===== src/rtl/turf_pkg.sv =====
// Shared constants and address packing for the turf frame RAM.
// Used by both the scanner and the game-side trail writer.
package turf_pkg;

   localparam int X_CELLS = 160;
   localparam int Y_CELLS = 120;
   localparam int X_W     = 8;
   localparam int Y_W     = 7;
   localparam int ADDR_W  = X_W + Y_W;

   localparam logic [2:0] COL_EMPTY = 3'd0;
   localparam logic [2:0] COL_P1    = 3'd1;
   localparam logic [2:0] COL_P2    = 3'd2;
   localparam logic [2:0] COL_P3    = 3'd3;
   localparam logic [2:0] COL_P4    = 3'd4;

   typedef enum logic [1:0] {
      ST_IDLE,
      ST_READ,
      ST_DRAIN,
      ST_FINISH
   } state_t;

   function automatic logic [ADDR_W-1:0] pack_addr(
      input logic [X_W-1:0] x,
      input logic [Y_W-1:0] y
   );
      return {x, y};
   endfunction

endpackage


===== src/rtl/turf_leader.sv =====
// Combinational 4-way maximum; ties resolve to the lowest player index.
// Reports 0 when no player owns any cell.
module turf_leader #(
   parameter int W = 15
) (
   input  logic [W-1:0] s1,
   input  logic [W-1:0] s2,
   input  logic [W-1:0] s3,
   input  logic [W-1:0] s4,
   output logic [2:0]   leader
);

   logic [W-1:0] best;

   // strict '>' keeps the earlier player on a tie
   always_comb begin
      best   = '0;
      leader = 3'd0;
      if (s1 > best) begin
         best   = s1;
         leader = 3'd1;
      end
      if (s2 > best) begin
         best   = s2;
         leader = 3'd2;
      end
      if (s3 > best) begin
         best   = s3;
         leader = 3'd3;
      end
      if (s4 > best) begin
         best   = s4;
         leader = 3'd4;
      end
   end

endmodule


===== src/rtl/turf_scanner.sv =====
// Raster sweep of the frame RAM: streams every cell to the VGA adapter
// and publishes per-player turf scores plus the leader at end of frame.
module turf_scanner
   import turf_pkg::*;
#(
   parameter int X_CELLS = turf_pkg::X_CELLS,
   parameter int Y_CELLS = turf_pkg::Y_CELLS,
   parameter int SCORE_W = 15
) (
   input  logic               CLOCK_50,
   input  logic               reset,
   input  logic               start,
   output logic [ADDR_W-1:0]  ram_address,
   input  logic [2:0]         ram_q,
   output logic [X_W-1:0]     vga_x,
   output logic [Y_W-1:0]     vga_y,
   output logic [2:0]         vga_colour,
   output logic               vga_plot,
   output logic               busy,
   output logic               done,
   output logic [SCORE_W-1:0] score_p1,
   output logic [SCORE_W-1:0] score_p2,
   output logic [SCORE_W-1:0] score_p3,
   output logic [SCORE_W-1:0] score_p4,
   output logic [2:0]         leader
);

   localparam logic [X_W-1:0] X_LAST = X_W'(X_CELLS - 1);
   localparam logic [Y_W-1:0] Y_LAST = Y_W'(Y_CELLS - 1);

   state_t state, state_nx;

   logic [X_W-1:0]     x, x_nx, x_d;
   logic [Y_W-1:0]     y, y_nx, y_d;
   logic               last_addr;
   logic               drain_cnt;
   logic               rd_v;
   logic               go, step, publish;
   logic [SCORE_W-1:0] acc1, acc2, acc3, acc4;
   logic [2:0]         lead_nx;

   assign last_addr = (x == X_LAST) && (y == Y_LAST);

   always_comb begin
      x_nx = x + X_W'(1);
      y_nx = y;
      if (x == X_LAST) begin
         x_nx = '0;
         y_nx = y + Y_W'(1);
      end
   end

   always_ff @(posedge CLOCK_50 or posedge reset) begin
      if (reset) state <= ST_IDLE;
      else       state <= state_nx;
   end

   always_comb begin
      state_nx = state;
      unique case (state)
         ST_IDLE:   if (start) state_nx = ST_READ;
         ST_READ:   if (last_addr) state_nx = ST_DRAIN;
         ST_DRAIN:  if (drain_cnt) state_nx = ST_FINISH;
         ST_FINISH: state_nx = ST_IDLE;
         default:   state_nx = ST_IDLE;
      endcase
   end

   always_comb begin
      go      = 1'b0;
      step    = 1'b0;
      publish = 1'b0;
      unique case (state)
         ST_IDLE:  go      = start;
         ST_READ:  step    = ~last_addr;
         ST_DRAIN: publish = drain_cnt;
         default:  ;
      endcase
   end

   // address generation and control flags
   always_ff @(posedge CLOCK_50 or posedge reset) begin
      if (reset) begin
         x           <= '0;
         y           <= '0;
         ram_address <= '0;
         drain_cnt   <= 1'b0;
         busy        <= 1'b0;
         done        <= 1'b0;
      end else begin
         busy      <= (state_nx != ST_IDLE);
         done      <= publish;
         drain_cnt <= (state == ST_DRAIN) ? ~drain_cnt : 1'b0;
         if (go) begin
            x           <= '0;
            y           <= '0;
            ram_address <= pack_addr('0, '0);
         end else if (step) begin
            x           <= x_nx;
            y           <= y_nx;
            ram_address <= pack_addr(x_nx, y_nx);
         end
      end
   end

   // x/y wait one cycle for ram_q, then the pixel is registered
   always_ff @(posedge CLOCK_50 or posedge reset) begin
      if (reset) begin
         rd_v       <= 1'b0;
         x_d        <= '0;
         y_d        <= '0;
         vga_x      <= '0;
         vga_y      <= '0;
         vga_colour <= '0;
         vga_plot   <= 1'b0;
      end else begin
         rd_v     <= (state == ST_READ);
         x_d      <= x;
         y_d      <= y;
         vga_plot <= rd_v;
         if (rd_v) begin
            vga_x      <= x_d;
            vga_y      <= y_d;
            vga_colour <= ram_q;
         end
      end
   end

   always_ff @(posedge CLOCK_50 or posedge reset) begin
      if (reset) begin
         acc1 <= '0;
         acc2 <= '0;
         acc3 <= '0;
         acc4 <= '0;
      end else if (go) begin
         acc1 <= '0;
         acc2 <= '0;
         acc3 <= '0;
         acc4 <= '0;
      end else if (rd_v) begin
         unique case (ram_q)
            COL_P1:  acc1 <= acc1 + SCORE_W'(1);
            COL_P2:  acc2 <= acc2 + SCORE_W'(1);
            COL_P3:  acc3 <= acc3 + SCORE_W'(1);
            COL_P4:  acc4 <= acc4 + SCORE_W'(1);
            default: ;
         endcase
      end
   end

   turf_leader #(
      .W (SCORE_W)
   ) u_leader (
      .s1     (acc1),
      .s2     (acc2),
      .s3     (acc3),
      .s4     (acc4),
      .leader (lead_nx)
   );

   always_ff @(posedge CLOCK_50 or posedge reset) begin
      if (reset) begin
         score_p1 <= '0;
         score_p2 <= '0;
         score_p3 <= '0;
         score_p4 <= '0;
         leader   <= 3'd0;
      end else if (publish) begin
         score_p1 <= acc1;
         score_p2 <= acc2;
         score_p3 <= acc3;
         score_p4 <= acc4;
         leader   <= lead_nx;
      end
   end

endmodule


===== config.mk =====
export PLATFORM = ihp-sg13g2
export DESIGN_NAME = turf_scanner
export DESIGN_NICKNAME = d
export VERILOG_FILES = /design/src/rtl/turf_pkg.sv /design/src/rtl/turf_leader.sv /design/src/rtl/turf_scanner.sv
export SDC_FILE = /design/constraint.sdc
export NUM_CORES = 1
export LEC_CHECK = 0
export BUFFER_PORTS_ARGS = -buffer_cell sg13g2_buf_2
export CORE_UTILIZATION = 28
export DETAILED_ROUTE_END_ITERATION = 7
export PLACE_DENSITY = 0.55
export SLEW_MARGIN = 30
export SYNTH_ARGS = -nofsm -noshare
export SYNTH_HDL_FRONTEND = slang
export SYNTH_HIERARCHICAL = 1
export SYNTH_SLANG_ARGS = --single-unit

===== constraint.sdc =====
create_clock -name CLOCK_50 -period 9.96 [get_ports CLOCK_50]
set_input_delay 0 -clock CLOCK_50 [delete_from_list [all_inputs] [get_ports CLOCK_50]]
set_output_delay 0 -clock CLOCK_50 [all_outputs]
set_load 0.01 [all_outputs]

==> impl_results.html, run 1 <==
<table>
<tr><th>Metric</th><th>Value</th></tr>
<tr><th colspan="2">Route</th></tr>
<tr><td>Total Wirelength</td><td>37.3 mm</td></tr>
<tr><td>Metal3 wirelength from detailed routing</td><td>18.1 mm</td></tr>
<tr><td>Routed length on Metal4</td><td>806 um</td></tr>
<tr><td>DR DRC count</td><td>0</td></tr>
<tr><td>Detail Route Antenna Nets</td><td>0</td></tr>
<tr><td>Initial drt markers</td><td>376</td></tr>
<tr><td>Detailed-routing wirelength on Metal2</td><td>18.3 mm</td></tr>
<tr><td>Average wire per cell in the routed design</td><td>30.9 um</td></tr>
<tr><td>Mean number of vias per cell</td><td>6.43</td></tr>
<tr><td>Via count</td><td>7749</td></tr>
<tr><td>First-pass iteration count of the detailed router</td><td>5</td></tr>
<tr><th colspan="2">Critical path</th></tr>
<tr><td>Crit path buf inv count</td><td>7</td></tr>
<tr><td>Worst endpoint data arrival time</td><td>4.83 ns</td></tr>
<tr><td>Kind of end point of the critical path</td><td>flip-flop</td></tr>
<tr><td>CP peak stage delay</td><td>0.32 ns</td></tr>
<tr><td>Standard cell with the maximum stage delay on the critical path</td><td>a21oi_1</td></tr>
<tr><td>Crit path max-delay family</td><td>buffers and inverters</td></tr>
<tr><td>Data required time of the worst path</td><td>10.22 ns</td></tr>
<tr><td>Crit Path Class</td><td>flip-flop to flip-flop</td></tr>
<tr><td>Startpoint type of the worst setup path</td><td>flip-flop</td></tr>
<tr><td>Worst Path Max Fanout</td><td>8</td></tr>
<tr><td>Worst path most repeated cell</td><td>buf_1</td></tr>
<tr><th colspan="2">Final layout</th></tr>
<tr><td>Final nets</td><td>1200</td></tr>
<tr><td>Filler instances</td><td>4063</td></tr>
<tr><td>Final Non-Filler Cells</td><td>1206</td></tr>
<tr><td>End-of-flow core utilization</td><td>32.7%</td></tr>
<tr><td>Final std cell area, no fill</td><td>20400 um^2</td></tr>
<tr><td>Layout cell share with drive strength beyond 1</td><td>13.6%</td></tr>
<tr><td>Count of inserted antenna diode cells</td><td>0</td></tr>
<tr><td>Layout Area Growth over Synthesis</td><td>15.6%</td></tr>
<tr><th colspan="2">Power</th></tr>
<tr><td>Power consumption</td><td>2.05 mW</td></tr>
<tr><td>Leakage power</td><td>2740 nW</td></tr>
<tr><td>VDD IR max</td><td>997 uV</td></tr>
<tr><td>Switching share of power</td><td>21.2%</td></tr>
<tr><td>Pwr per Cell Area</td><td>101 nW/um^2</td></tr>
<tr><td>Clock power frac</td><td>35.1%</td></tr>
<tr><td>Switching power of the nets</td><td>0.435 mW</td></tr>
<tr><td>Sequential group share of total power</td><td>51.6%</td></tr>
<tr><td>Power share of the combinational group</td><td>13.3%</td></tr>
<tr><td>P_int</td><td>1.62 mW</td></tr>
<tr><th colspan="2">Clock network</th></tr>
<tr><td>Num CTS Buffers</td><td>49</td></tr>
<tr><td>CTS root buffer</td><td>buf_8</td></tr>
<tr><td>Clock transition at path regs</td><td>0.03 ns</td></tr>
<tr><td>TritonCTS clock tree</td><td>built</td></tr>
<tr><td>CTS Sinks</td><td>178</td></tr>
<tr><td>Clock H-tree levels</td><td>5</td></tr>
<tr><td>Source-to-sink clock delay at the later pin of the worst-skew pair</td><td>0.39 ns</td></tr>
<tr><td>Cts repair resizes</td><td>0</td></tr>
<tr><td>Number of buffers between clock root and the deepest sink</td><td>3</td></tr>
<tr><th colspan="2">Placed design</th></tr>
<tr><td>Post-detail-place hpwl</td><td>28.6 mm</td></tr>
<tr><td>Placed cell count</td><td>1138</td></tr>
<tr><td>Post-placement cell area</td><td>18800 um^2</td></tr>
<tr><td>Worst slack at placement</td><td>5.46 ns</td></tr>
<tr><td>Port bufs</td><td>104</td></tr>
<tr><td>Final Wtd Congestion</td><td>0.480</td></tr>
<tr><th colspan="2">GRT</th></tr>
<tr><td>Global-route usage over all layers</td><td>6.06%</td></tr>
<tr><td>Pin count of the biggest net entering global routing</td><td>17</td></tr>
<tr><td>Number of antenna violations at the first check in global routing</td><td>0</td></tr>
<tr><td>Vias in the first global route</td><td>8127</td></tr>
<tr><td>Global-route wire length before repair</td><td>57.3 mm</td></tr>
<tr><td>Grt ovf</td><td>0</td></tr>
<tr><th colspan="2">Yosys</th></tr>
<tr><td>Cell area after technology mapping</td><td>17700 um^2</td></tr>
<tr><td>Number of warnings printed during yosys synthesis</td><td>4</td></tr>
<tr><td>Most common flop cell mapped by yosys</td><td>dfrbpq_1</td></tr>
<tr><td>Syn Nets</td><td>992</td></tr>
<tr><td>Gate Count Post-Synth</td><td>986</td></tr>
<tr><td>Flops &amp; latches, synth</td><td>178</td></tr>
<tr><td>Sequential element share of the synthesized area</td><td>49.4%</td></tr>
<tr><td>Mean instance size in the synthesized netlist</td><td>17.9 um^2</td></tr>
<tr><td>Distinct cells, synth</td><td>35</td></tr>
<tr><th colspan="2">STA</th></tr>
<tr><td>Clock skew after layout</td><td>0.0164 ns</td></tr>
<tr><td>RSZ-0062 raised after global routing</td><td>no</td></tr>
<tr><td>Number of max-fanout violations in the final report</td><td>1</td></tr>
<tr><td>Pins over their slew limit</td><td>0</td></tr>
<tr><td>Endpoints failing setup</td><td>0</td></tr>
<tr><td>Relative slew slack</td><td>84.4%</td></tr>
<tr><td>Fin crit share</td><td>45.9%</td></tr>
<tr><td>Worst Slack Setup Final</td><td>5.39 ns</td></tr>
<tr><td>Worst slack on hold paths</td><td>0.242 ns</td></tr>
<tr><td>Total negative slack</td><td>0 ns</td></tr>
<tr><td>Hold violation total from the final report</td><td>0</td></tr>
<tr><td>Shortest period the worst path allows</td><td>4.57 ns</td></tr>
<tr><td>Slew of the pin with the lowest slew margin</td><td>0.392 ns</td></tr>
<tr><td>Highest achievable clock rate</td><td>219 MHz</td></tr>
<tr><th colspan="2">Floorplan</th></tr>
<tr><td>Core region area</td><td>62500 um^2</td></tr>
<tr><td>Top Ports</td><td>105</td></tr>
<tr><td>Floorplan die width</td><td>286 um</td></tr>
<tr><td>Tapcell count</td><td>0</td></tr>
<tr><td>Die Span Y</td><td>286 um</td></tr>
<tr><td>Total die area</td><td>81900 um^2</td></tr>
<tr><td>Std cell rows</td><td>66</td></tr>
<tr><td>Initial core utilization</td><td>28.3%</td></tr>
<tr><th colspan="2">Outcome</th></tr>
<tr><td>Status</td><td>finished, violations left</td></tr>
<tr><td>Failing checks</td><td>fanout limit</td></tr>
<tr><th colspan="2">Flow run</th></tr>
<tr><td>Max Cap Violations</td><td>0</td></tr>
<tr><th colspan="2">Min path</th></tr>
<tr><td>Type of the worst min-delay path</td><td>flip-flop to flip-flop</td></tr>
</table>
cells in the mapped netlist, types with 24 or more instances:
master    number  share of area, %
mux2_1       136                14
nand3_1       24               1.2
a21oi_1       44               2.3
nor3_1        30               1.5
dfrbpq_1     178                49
or3_1         28               2.0
o21ai_1       57               2.9
xnor2_1       33               2.7
inv_1         76               2.3
nor2_1        88               3.6
nand4_1       28               1.7
nand2_1       47               1.9
power by group through the flow:
| stage | Clock (mW) | Combinational (mW) | Sequential (mW) |
|---|---|---|---|
| finish | 0.721 | 0.274 | 1.06 |
| global route | 0.765 | 0.303 | 1.06 |
| CTS | 0.731 | 0.273 | 1.06 |
| detailed placement | 0 | 0.270 | 1.07 |
| global placement | 0 | 0.268 | 1.07 |
| floorplan | 0 | 0.184 | 1.08 |
what timing repair did:
item                                   CTS  global route
hold buffers                             5             0
endpoints found under the hold margin   14             0
setup buffers                            0             0
registers in the layout (all words and copies together), names as in the netlist, 7 cells and up:
name,cells
vga_x,8
acc1,15
y_d,7
score_p4,15
acc4,15
ram_address,15
score_p3,15
acc2,15
x_d,8
score_p1,15
acc3,15
vga_y,7
score_p2,15
worst paths after layout:
kind                                                 end  slack [ns]  cells past startpoint                        from
worst max-delay path               leader[0]$_DFFE_PP0P_        5.39                     25        acc2[11]$_DFFE_PP0P_
worst min-delay path                    y_d[6]$_DFF_PP0_        0.24                      0  ram_address[6]$_DFFE_PP0P_
worst max register to register     leader[0]$_DFFE_PP0P_        5.39                     25        acc2[11]$_DFFE_PP0P_
worst min register to register          y_d[6]$_DFF_PP0_        0.24                      0  ram_address[6]$_DFFE_PP0P_
max in group asynchronous           vga_x[0]$_DFFE_PP0P_        8.09                      9                       reset
min in group asynchronous       score_p2[10]$_DFFE_PP0P_        0.36                      3                       reset
kinds of logic after synthesis:
logic type / after synthesis / synth area share (%)
AND/OR/NAND/NOR: 368 / 19.8
flip-flops: 178 / 49.4
multiplexers: 137 / 14.2
AO/OA/AOI/OAI: 134 / 7.70
buffers and inverters: 129 / 5.66
XOR/XNOR: 40 / 3.29
final cells by class:
cell class	count	area, um^2	share of cell area, %
Timing Repair Buffer	210	1760	8.61
Inverter	76	414	2.03
Clock inverter	14	76.2	0.373
Multi-Input combinational cell	679	7950	38.9
Clock buffer	49	1500	7.37
Sequential cell	178	8720	42.7
routing by layer:
metal	vias to the layer above	global-route usage, %	share of wire (%)
Metal1	4010	-	-
Metal2	3583	13.9	49
Metal3	154	10.5	49
Metal4	2	0.0420	2.2
Metal5	-	0	0.0081
layout by cell type (no fill, tap or decap), types with 28 or more instances in the layout:
master    synthesis  layout
buf_8             6      33
nand4_1          28      28
mux2_1          136     136
nor3_1           30      30
a21oi_1          44      44
buf_1            17     101
buf_2            21     104
nand2_1          47      47
inv_1            76      90
xnor2_1          33      33
dfrbpq_1        178     178
nor2_1           88      88
o21ai_1          57      57
or3_1            28      28
Power figures use the tool's default switching activity.
==> run 2: changes to the inputs <==
PLACE_DENSITY = 0.57   (was 0.55)
clock period = 4.05 ns   (was 9.96 ns; I/O delays follow)
==> run 2 against run 1 <==
  * The flow still finishes with violations (fanout limit)
  * Critical endpoint unchanged
  * Highest routed layer is now Metal4
  * Largest power group unchanged
  * Final area is essentially flat
  * First-iteration DRC count is 3.2% higher
  * Flip-flop and latch count did not move
==> impl_results.html, run 2 (same netlist as run 1, synthesis figures left out) <==
<table>
<tr><th>Metric</th><th>Value</th></tr>
<tr><th colspan="2">Outcome</th></tr>
<tr><td>Status</td><td>finished, violations left (unchanged)</td></tr>
<tr><td>Failing checks</td><td>fanout limit (unchanged)</td></tr>
<tr><th colspan="2">Route</th></tr>
<tr><td>Metal3 wirelength from detailed routing</td><td>18.1 mm (about the same)</td></tr>
<tr><td>Initial drt markers</td><td>388 (was 376)</td></tr>
<tr><td>Mean number of vias per cell</td><td>6.41 (was 6.43)</td></tr>
<tr><td>Detail Route Antenna Nets</td><td>0 (unchanged)</td></tr>
<tr><td>DR DRC count</td><td>0 (unchanged)</td></tr>
<tr><td>Detailed-routing wirelength on Metal2</td><td>19.1 mm (was 18.3 mm)</td></tr>
<tr><td>Via count</td><td>7743 (was 7749)</td></tr>
<tr><td>Total Wirelength</td><td>38.0 mm (was 37.3 mm)</td></tr>
<tr><td>Routed length on Metal4</td><td>805 um (was 806 um)</td></tr>
<tr><td>Average wire per cell in the routed design</td><td>31.5 um (was 30.9 um)</td></tr>
<tr><td>First-pass iteration count of the detailed router</td><td>5 (unchanged)</td></tr>
<tr><th colspan="2">Power</th></tr>
<tr><td>Power consumption</td><td>5.06 mW (was 2.05 mW)</td></tr>
<tr><td>Leakage power</td><td>2740 nW (about the same)</td></tr>
<tr><td>VDD IR max</td><td>4590 uV (was 997 uV)</td></tr>
<tr><td>Pwr per Cell Area</td><td>248 nW/um^2 (was 101 nW/um^2)</td></tr>
<tr><th colspan="2">STA</th></tr>
<tr><td>Endpoints failing setup</td><td>0 (unchanged)</td></tr>
<tr><td>Pins over their slew limit</td><td>0 (unchanged)</td></tr>
<tr><td>Fin crit share</td><td>89.9% (was 45.9%)</td></tr>
<tr><td>Slew of the pin with the lowest slew margin</td><td>0.362 ns (was 0.392 ns)</td></tr>
<tr><td>Shortest period the worst path allows</td><td>3.64 ns (was 4.57 ns)</td></tr>
<tr><td>Hold violation total from the final report</td><td>0 (unchanged)</td></tr>
<tr><td>Number of max-fanout violations in the final report</td><td>1 (unchanged)</td></tr>
<tr><td>Relative slew slack</td><td>85.6% (was 84.4%)</td></tr>
<tr><td>RSZ-0062 raised after global routing</td><td>no (unchanged)</td></tr>
<tr><td>Total negative slack</td><td>0 ns (unchanged)</td></tr>
<tr><td>Highest achievable clock rate</td><td>275 MHz (was 219 MHz)</td></tr>
<tr><td>Clock skew after layout</td><td>0.00887 ns (was 0.0164 ns)</td></tr>
<tr><th colspan="2">Floorplan</th></tr>
<tr><td>Total die area</td><td>81900 um^2 (unchanged)</td></tr>
<tr><td>Core region area</td><td>62500 um^2 (unchanged)</td></tr>
<tr><td>Initial core utilization</td><td>28.3% (unchanged)</td></tr>
<tr><td>Top Ports</td><td>105 (unchanged)</td></tr>
<tr><td>Die Span Y</td><td>286 um (unchanged)</td></tr>
<tr><td>Std cell rows</td><td>66 (unchanged)</td></tr>
<tr><td>Floorplan die width</td><td>286 um (unchanged)</td></tr>
<tr><td>Tapcell count</td><td>0 (unchanged)</td></tr>
<tr><th colspan="2">Placed design</th></tr>
<tr><td>Post-placement cell area</td><td>18800 um^2 (about the same)</td></tr>
<tr><td>Final Wtd Congestion</td><td>0.477 (was 0.480)</td></tr>
<tr><td>Placed cell count</td><td>1141 (was 1138)</td></tr>
<tr><td>Post-detail-place hpwl</td><td>29.5 mm (was 28.6 mm)</td></tr>
<tr><td>Port bufs</td><td>104 (unchanged)</td></tr>
<tr><th colspan="2">Critical path</th></tr>
<tr><td>Kind of end point of the critical path</td><td>flip-flop (unchanged)</td></tr>
<tr><td>Data required time of the worst path</td><td>4.30 ns (was 10.22 ns)</td></tr>
<tr><td>Worst setup slack for register-to-register paths</td><td>0.41 ns (was 5.39 ns)</td></tr>
<tr><td>Worst Path Max Fanout</td><td>8 (unchanged)</td></tr>
<tr><td>Crit Path Class</td><td>flip-flop to flip-flop (unchanged)</td></tr>
<tr><td>R2R Path End</td><td>leader[0]$_DFFE_PP0P_ (unchanged)</td></tr>
<tr><td>Startpoint of the worst register-to-register path</td><td>acc2[13]$_DFFE_PP0P_ (was acc2[11]$_DFFE_PP0P_)</td></tr>
<tr><td>Worst endpoint data arrival time</td><td>3.90 ns (was 4.83 ns)</td></tr>
<tr><td>Startpoint type of the worst setup path</td><td>flip-flop (unchanged)</td></tr>
<tr><td>Critical path origin</td><td>acc2[13]$_DFFE_PP0P_ (was acc2[11]$_DFFE_PP0P_)</td></tr>
<tr><td>Worst Reg2Reg Path Length in Cells</td><td>20 (was 25)</td></tr>
<tr><td>Termination of the worst setup path</td><td>leader[0]$_DFFE_PP0P_ (unchanged)</td></tr>
<tr><th colspan="2">Final layout</th></tr>
<tr><td>Final std cell area, no fill</td><td>20400 um^2 (about the same)</td></tr>
<tr><td>Most common cell after layout, fill and taps aside</td><td>dfrbpq_1 (unchanged)</td></tr>
<tr><td>Count of inserted antenna diode cells</td><td>0 (unchanged)</td></tr>
<tr><td>Final nets</td><td>1202 (was 1200)</td></tr>
<tr><td>Layout Area Growth over Synthesis</td><td>15.7% (was 15.6%)</td></tr>
<tr><td>Layout cell share with drive strength beyond 1</td><td>13.7% (was 13.6%)</td></tr>
<tr><td>Final Non-Filler Cells</td><td>1208 (was 1206)</td></tr>
<tr><td>Commonest cells after routing, fill and taps aside</td><td>dfrbpq_1 (178), mux2_1 (136), buf_2 (105), buf_1 (103), inv_1 (90) (was dfrbpq_1 (178), mux2_1 (136), buf_2 (104), buf_1 (101), inv_1 (90))</td></tr>
<tr><th colspan="2">Min path</th></tr>
<tr><td>Type of the worst min-delay path</td><td>primary input to async pin (was flip-flop to flip-flop)</td></tr>
<tr><th colspan="2">Clock network</th></tr>
<tr><td>Num CTS Buffers</td><td>49 (unchanged)</td></tr>
<tr><td>Number of buffers between clock root and the deepest sink</td><td>3 (unchanged)</td></tr>
<tr><td>Source-to-sink clock delay at the later pin of the worst-skew pair</td><td>0.38 ns (was 0.39 ns)</td></tr>
<tr><td>TritonCTS clock tree</td><td>built (unchanged)</td></tr>
<tr><td>CTS Sinks</td><td>178 (unchanged)</td></tr>
<tr><td>Number of post-CTS setup repair buffers</td><td>0 (unchanged)</td></tr>
<tr><td>Clock H-tree levels</td><td>5 (unchanged)</td></tr>
<tr><td>Clock transition at path regs</td><td>0.03 ns (about the same)</td></tr>
<tr><td>CTS root buffer</td><td>buf_8 (unchanged)</td></tr>
<tr><th colspan="2">GRT</th></tr>
<tr><td>Number of antenna violations at the first check in global routing</td><td>0 (unchanged)</td></tr>
<tr><td>Pin count of the biggest net entering global routing</td><td>17 (unchanged)</td></tr>
<tr><td>Global-route usage over all layers</td><td>6.14% (was 6.06%)</td></tr>
<tr><td>Vias in the first global route</td><td>8040 (was 8127)</td></tr>
<tr><td>Global-route wire length before repair</td><td>58.0 mm (was 57.3 mm)</td></tr>
<tr><td>Grt ovf</td><td>0 (unchanged)</td></tr>
<tr><th colspan="2">Flow run</th></tr>
<tr><td>Max Cap Violations</td><td>0 (unchanged)</td></tr>
</table>
-- run 2: layout make-up --
class                      instances  area, um^2
inverter                          76         414
fill                            4066       42100
timing repair buffer             212        1770
clock buffer                      49        1500
sequential                       178        8720
clock inverter                    14        76.2
multi-input combinational        679        7950
-- run 2: what timing repair did --
action / CTS / global route
gates resized for setup: 0 / 1
hold buffers: 4 / 0
endpoints found under the setup margin: 0 / 1
hold endpoints to repair: 9 / 0
-- run 2: report_power, final --
| part | total (mW) | internal, mW | switching (mW) |
|---|---|---|---|
| Combinational | 0.675 | 0.285 | 0.390 |
| Clock | 1.78 | 1.18 | 0.591 |
| Sequential | 2.61 | 2.51 | 0.102 |
| Total | 5.06 | 3.97 | 1.08 |
-- run 2: stage by stage --
stage | setup slack, ns | hold WS [ns] | util [%]
CTS | 0.326 | 0.0820 | 32.7
floorplan | 0.819 | 0.117 | -
global placement | 0.474 | 0.230 | 30.0
detailed placement | 0.326 | 0.229 | 30.0
finish | 0.407 | 0.0731 | 32.7
global route | 0.0641 | 0.0920 | 32.7
-- run 2: worst max-delay path, cell delays in order (launching register included) --
cell,delay (ns)
dfrbpq_1,0.28
xor2_1,0.13
nor4_2,0.17
and4_1,0.19
and4_1,0.19
a21o_1,0.23
buf_1,0.20
mux2_1,0.23
xnor2_1,0.12
nor3_2,0.12
nand4_1,0.10
and2_1,0.11
a21oi_2,0.17
buf_1,0.24
mux2_1,0.22
a221oi_1,0.19
o21ai_1,0.11
a221oi_1,0.20
o21ai_1,0.12
and2_1,0.09
mux2_1,0.11
-- run 2: worst min path at each step --
stage / startpoint / cells past startpoint / to
6_report: reset / 3 / score_p2[4]$_DFFE_PP0P_
5_1_grt: reset / 3 / score_p2[4]$_DFFE_PP0P_
4_1_cts: reset / 3 / score_p2[4]$_DFFE_PP0P_
3_5_place_dp: vga_plot$_DFF_PP0_ / 1 / vga_plot
3_3_place_gp: vga_plot$_DFF_PP0_ / 1 / vga_plot
2_1_floorplan: start / 2 / busy$_DFF_PP0_
-- run 2: per-layer routing --
layer   global-route usage [%]  part of all wire [%]
Metal2                    14.4                    50
Metal3                    10.5                    48
Metal4                       0                   2.1
Metal5                       0                     0
==> run 3: changes to the inputs <==
BUFFER_PORTS_ARGS = unset   (was -buffer_cell sg13g2_buf_2)
CORE_MARGIN = 30   (was unset)
DONT_BUFFER_PORTS = 1   (was unset)
PLACE_DENSITY = unset   (was 0.57)
PLACE_DENSITY_LB_ADDON = 0.12   (was unset)
==> run 3 against run 2 <==
  * Worst hold slack better by 0.15 ns
  * Clock power about the same
  * The run still ends with fanout limit unresolved
  * Global-route usage is 0.56 points lower
  * Largest cell class unchanged
  * Clock-buffer cell count is the same
==> impl_results.html, run 3 (same netlist as run 1, synthesis figures left out) <==
<table>
<tr><th>Metric</th><th>Value</th></tr>
<tr><th colspan="2">Power</th></tr>
<tr><td>Clock power frac</td><td>35.5% (was 35.1%)</td></tr>
<tr><td>Sequential group share of total power</td><td>51.4% (was 51.6%)</td></tr>
<tr><td>Switching share of power</td><td>21.9% (was 21.4%)</td></tr>
<tr><td>VDD IR max</td><td>3170 uV (was 4590 uV)</td></tr>
<tr><td>Switching power of the nets</td><td>1.11 mW (was 1.08 mW)</td></tr>
<tr><td>Power consumption</td><td>5.09 mW (was 5.06 mW)</td></tr>
<tr><td>Pwr per Cell Area</td><td>261 nW/um^2 (was 248 nW/um^2)</td></tr>
<tr><td>Leakage power</td><td>2790 nW (was 2740 nW)</td></tr>
<tr><td>P_int</td><td>3.97 mW (about the same)</td></tr>
<tr><td>Power share of the combinational group</td><td>13.1% (was 13.3%)</td></tr>
<tr><th colspan="2">Floorplan</th></tr>
<tr><td>Total die area</td><td>96800 um^2 (was 81900 um^2)</td></tr>
<tr><td>Floorplan die width</td><td>311 um (was 286 um)</td></tr>
<tr><td>Die Span Y</td><td>311 um (was 286 um)</td></tr>
<tr><td>Initial core utilization</td><td>28.3% (unchanged)</td></tr>
<tr><td>Core region area</td><td>62500 um^2 (unchanged)</td></tr>
<tr><td>Tapcell count</td><td>0 (unchanged)</td></tr>
<tr><td>Std cell rows</td><td>66 (unchanged)</td></tr>
<tr><td>Top Ports</td><td>105 (unchanged)</td></tr>
<tr><th colspan="2">Clock network</th></tr>
<tr><td>Clock transition at path regs</td><td>0.03 ns (about the same)</td></tr>
<tr><td>Cts repair resizes</td><td>0 (unchanged)</td></tr>
<tr><td>Number of buffers between clock root and the deepest sink</td><td>3 (unchanged)</td></tr>
<tr><td>Number of post-CTS setup repair buffers</td><td>0 (unchanged)</td></tr>
<tr><td>CTS root buffer</td><td>buf_8 (unchanged)</td></tr>
<tr><td>Source-to-sink clock delay at the later pin of the worst-skew pair</td><td>0.39 ns (was 0.38 ns)</td></tr>
<tr><td>CTS Sinks</td><td>178 (unchanged)</td></tr>
<tr><td>Num CTS Buffers</td><td>49 (unchanged)</td></tr>
<tr><td>Clock H-tree levels</td><td>5 (unchanged)</td></tr>
<tr><td>TritonCTS clock tree</td><td>built (unchanged)</td></tr>
<tr><th colspan="2">Placed design</th></tr>
<tr><td>Post-placement cell area</td><td>17800 um^2 (was 18800 um^2)</td></tr>
<tr><td>Post-detail-place hpwl</td><td>31.5 mm (was 29.5 mm)</td></tr>
<tr><td>Worst slack at placement</td><td>0.312 ns (was 0.326 ns)</td></tr>
<tr><td>Final Wtd Congestion</td><td>0.500 (was 0.477)</td></tr>
<tr><td>Port bufs</td><td>0 (was 104)</td></tr>
<tr><th colspan="2">STA</th></tr>
<tr><td>Endpoints failing setup</td><td>0 (unchanged)</td></tr>
<tr><td>Worst Slack Setup Final</td><td>0.287 ns (was 0.407 ns)</td></tr>
<tr><td>Slew of the pin with the lowest slew margin</td><td>0.403 ns (was 0.362 ns)</td></tr>
<tr><td>Shortest period the worst path allows</td><td>3.76 ns (was 3.64 ns)</td></tr>
<tr><td>Total negative slack</td><td>0 ns (unchanged)</td></tr>
<tr><td>Fin crit share</td><td>92.9% (was 89.9%)</td></tr>
<tr><td>Relative slew slack</td><td>83.9% (was 85.6%)</td></tr>
<tr><td>Number of max-fanout violations in the final report</td><td>1 (unchanged)</td></tr>
<tr><td>Hold violation total from the final report</td><td>0 (unchanged)</td></tr>
<tr><td>Highest achievable clock rate</td><td>266 MHz (was 275 MHz)</td></tr>
<tr><td>RSZ-0062 raised after global routing</td><td>no (unchanged)</td></tr>
<tr><td>Pins over their slew limit</td><td>0 (unchanged)</td></tr>
<tr><td>Clock skew after layout</td><td>0.0122 ns (was 0.00887 ns)</td></tr>
<tr><th colspan="2">Route</th></tr>
<tr><td>Via count</td><td>7426 (was 7743)</td></tr>
<tr><td>DR DRC count</td><td>0 (unchanged)</td></tr>
<tr><td>Detailed-routing wirelength on Metal2</td><td>21.2 mm (was 19.1 mm)</td></tr>
<tr><td>Total Wirelength</td><td>41.6 mm (was 38.0 mm)</td></tr>
<tr><td>Metal3 wirelength from detailed routing</td><td>20.0 mm (was 18.1 mm)</td></tr>
<tr><td>Detail Route Antenna Nets</td><td>0 (unchanged)</td></tr>
<tr><td>Initial drt markers</td><td>293 (was 388)</td></tr>
<tr><td>Routed length on Metal4</td><td>440 um (was 805 um)</td></tr>
<tr><td>Average wire per cell in the routed design</td><td>37.6 um (was 31.5 um)</td></tr>
<tr><td>Mean number of vias per cell</td><td>6.73 (was 6.41)</td></tr>
<tr><td>First-pass iteration count of the detailed router</td><td>4 (was 5)</td></tr>
<tr><th colspan="2">GRT</th></tr>
<tr><td>Global-route usage over all layers</td><td>5.59% (was 6.14%)</td></tr>
<tr><td>Global-route wire length before repair</td><td>60.6 mm (was 58.0 mm)</td></tr>
<tr><td>Grt ovf</td><td>0 (unchanged)</td></tr>
<tr><td>Pin count of the biggest net entering global routing</td><td>17 (unchanged)</td></tr>
<tr><td>Number of antenna violations at the first check in global routing</td><td>0 (unchanged)</td></tr>
<tr><td>Vias in the first global route</td><td>7675 (was 8040)</td></tr>
<tr><th colspan="2">Critical path</th></tr>
<tr><td>CP peak stage delay</td><td>0.29 ns (was 0.28 ns)</td></tr>
<tr><td>Worst Path Max Fanout</td><td>8 (unchanged)</td></tr>
<tr><td>Data required time of the worst path</td><td>4.32 ns (was 4.30 ns)</td></tr>
<tr><td>Startpoint of the worst register-to-register path</td><td>acc2[13]$_DFFE_PP0P_ (unchanged)</td></tr>
<tr><td>R2R Path End</td><td>leader[1]$_DFFE_PP0P_ (was leader[0]$_DFFE_PP0P_)</td></tr>
<tr><td>Critical path origin</td><td>acc2[13]$_DFFE_PP0P_ (unchanged)</td></tr>
<tr><td>Cells traversed along the worst timing path</td><td>xor2_1 -&gt; nor4_2 -&gt; and4_1 -&gt; nand3_1 -&gt; a21oi_1 -&gt; buf_1 -&gt; mux2_1 -&gt; xnor2_1 -&gt; nor3_2 -&gt; nand4_1 -&gt; and2_1 -&gt; a21oi_2 -&gt; buf_1 -&gt; buf_1 -&gt; mux2_1 -&gt; a221oi_1 -&gt; and2_1 -&gt; nand4_1 -&gt; a221oi_1 -&gt; mux2_1 (was xor2_1 -&gt; nor4_2 -&gt; and4_1 -&gt; and4_1 -&gt; a21o_1 -&gt; buf_1 -&gt; mux2_1 -&gt; xnor2_1 -&gt; nor3_2 -&gt; nand4_1 -&gt; and2_1 -&gt; a21oi_2 -&gt; buf_1 -&gt; mux2_1 -&gt; a221oi_1 -&gt; o21ai_1 -&gt; a221oi_1 -&gt; o21ai_1 -&gt; and2_1 -&gt; mux2_1)</td></tr>
<tr><td>Worst endpoint data arrival time</td><td>4.03 ns (was 3.90 ns)</td></tr>
<tr><td>Worst setup slack for register-to-register paths</td><td>0.29 ns (was 0.41 ns)</td></tr>
<tr><td>Startpoint type of the worst setup path</td><td>flip-flop (unchanged)</td></tr>
<tr><td>Standard cell with the maximum stage delay on the critical path</td><td>dfrbpq_1 (unchanged)</td></tr>
<tr><td>Worst Reg2Reg Path Length in Cells</td><td>20 (unchanged)</td></tr>
<tr><td>Crit Path Class</td><td>flip-flop to flip-flop (unchanged)</td></tr>
<tr><td>Kind of end point of the critical path</td><td>flip-flop (unchanged)</td></tr>
<tr><th colspan="2">Final layout</th></tr>
<tr><td>Layout cell share with drive strength beyond 1</td><td>5.62% (was 13.7%)</td></tr>
<tr><td>Layout Area Growth over Synthesis</td><td>10.3% (was 15.7%)</td></tr>
<tr><td>Final std cell area, no fill</td><td>19500 um^2 (was 20400 um^2)</td></tr>
<tr><td>End-of-flow core utilization</td><td>31.2% (was 32.7%)</td></tr>
<tr><td>Final nets</td><td>1098 (was 1202)</td></tr>
<tr><td>Commonest cells after routing, fill and taps aside</td><td>dfrbpq_1 (178), mux2_1 (136), buf_1 (101), inv_1 (90), nor2_1 (88) (was dfrbpq_1 (178), mux2_1 (136), buf_2 (105), buf_1 (103), inv_1 (90))</td></tr>
<tr><td>Most common cell after layout, fill and taps aside</td><td>dfrbpq_1 (unchanged)</td></tr>
<tr><td>Count of inserted antenna diode cells</td><td>0 (unchanged)</td></tr>
<tr><td>Filler instances</td><td>4104 (was 4066)</td></tr>
<tr><td>Area of the multi-input gates</td><td>7950 um^2 (about the same)</td></tr>
<tr><td>Area taken by flip-flops and latches</td><td>8720 um^2 (unchanged)</td></tr>
<tr><th colspan="2">Min path</th></tr>
<tr><td>Worst hold path startpoint</td><td>ram_q[0]</td></tr>
<tr><td>Hold path cells</td><td>2</td></tr>
<tr><td>Type of the worst min-delay path</td><td>primary input to flip-flop (was primary input to async pin)</td></tr>
<tr><td>Endpoint of the worst hold-timing path</td><td>vga_colour[0]$_DFFE_PP0P_</td></tr>
<tr><th colspan="2">Flow run</th></tr>
<tr><td>Max Cap Violations</td><td>0 (unchanged)</td></tr>
<tr><th colspan="2">Outcome</th></tr>
<tr><td>Status</td><td>finished, violations left (unchanged)</td></tr>
<tr><td>Failing checks</td><td>fanout limit (unchanged)</td></tr>
</table>
## run 3: cell types whose count changed in the layout (fill, tap and decap cells not counted), sizes merged
cell / change
buf: -105
dlygate4sd3: +1
## run 3: worst max-delay path by stage
stage	to	cells past startpoint	slack, ns
floorplan	acc1[0]$_DFFE_PP0P_	1	0.82
global placement	leader[1]$_DFFE_PP0P_	20	0.44
detailed placement	leader[1]$_DFFE_PP0P_	20	0.31
CTS	leader[1]$_DFFE_PP0P_	20	0.29
global route	leader[1]$_DFFE_PP0P_	20	0.001
finish	leader[1]$_DFFE_PP0P_	20	0.29
## run 3: critical path, delay by kind of cell, from the launching register on
family                    cells  cell delay [ns]
buffers and inverters         3             0.67
muxes                         3             0.60
and+or+nand+nor               8             1.16
DFF                           1             0.29
xor gates and xnor gates      2             0.26
AOI/OAI and AO/OA             4             0.65
## run 3: power by group through the flow
stage | Sequential, mW | Clock, mW | Combinational, mW
detailed placement | 2.64 | 0 | 0.660
global route | 2.63 | 1.93 | 0.744
floorplan | 2.65 | 0 | 0.451
CTS | 2.62 | 1.85 | 0.671
finish | 2.61 | 1.80 | 0.668
global placement | 2.64 | 0 | 0.666
## run 3: routing by layer
metal	GRT usage (%)	vias up	share of wire (%)
Metal1	-	3810	-
Metal2	12.8	3531	51
Metal3	9.80	85	48
Metal4	0	0	1.1
Metal5	0	-	0
## run 3: repair_timing
item                                   CTS  global route
hold buffers                             5             0
endpoints found under the hold margin   48             0
setup endpoints to repair                0             0
## run 3: metrics by stage
stage / instances / hold slack, ns
finish: 1104 / 0.222
global route: 1104 / 0.180
CTS: 1103 / 0.184
detailed placement: 1035 / 0.133
global placement: 1035 / 0.133
floorplan: 986 / 0.117
## run 3: final cells by class
| cell class | count | area share [%] |
|---|---|---|
| Multi-Input combinational cell | 679 | 40.8 |
| Sequential cell | 178 | 44.7 |
| Clock buffer | 49 | 7.72 |
| Inverter | 76 | 2.12 |
| Clock inverter | 14 | 0.391 |
| Timing Repair Buffer | 108 | 4.27 |
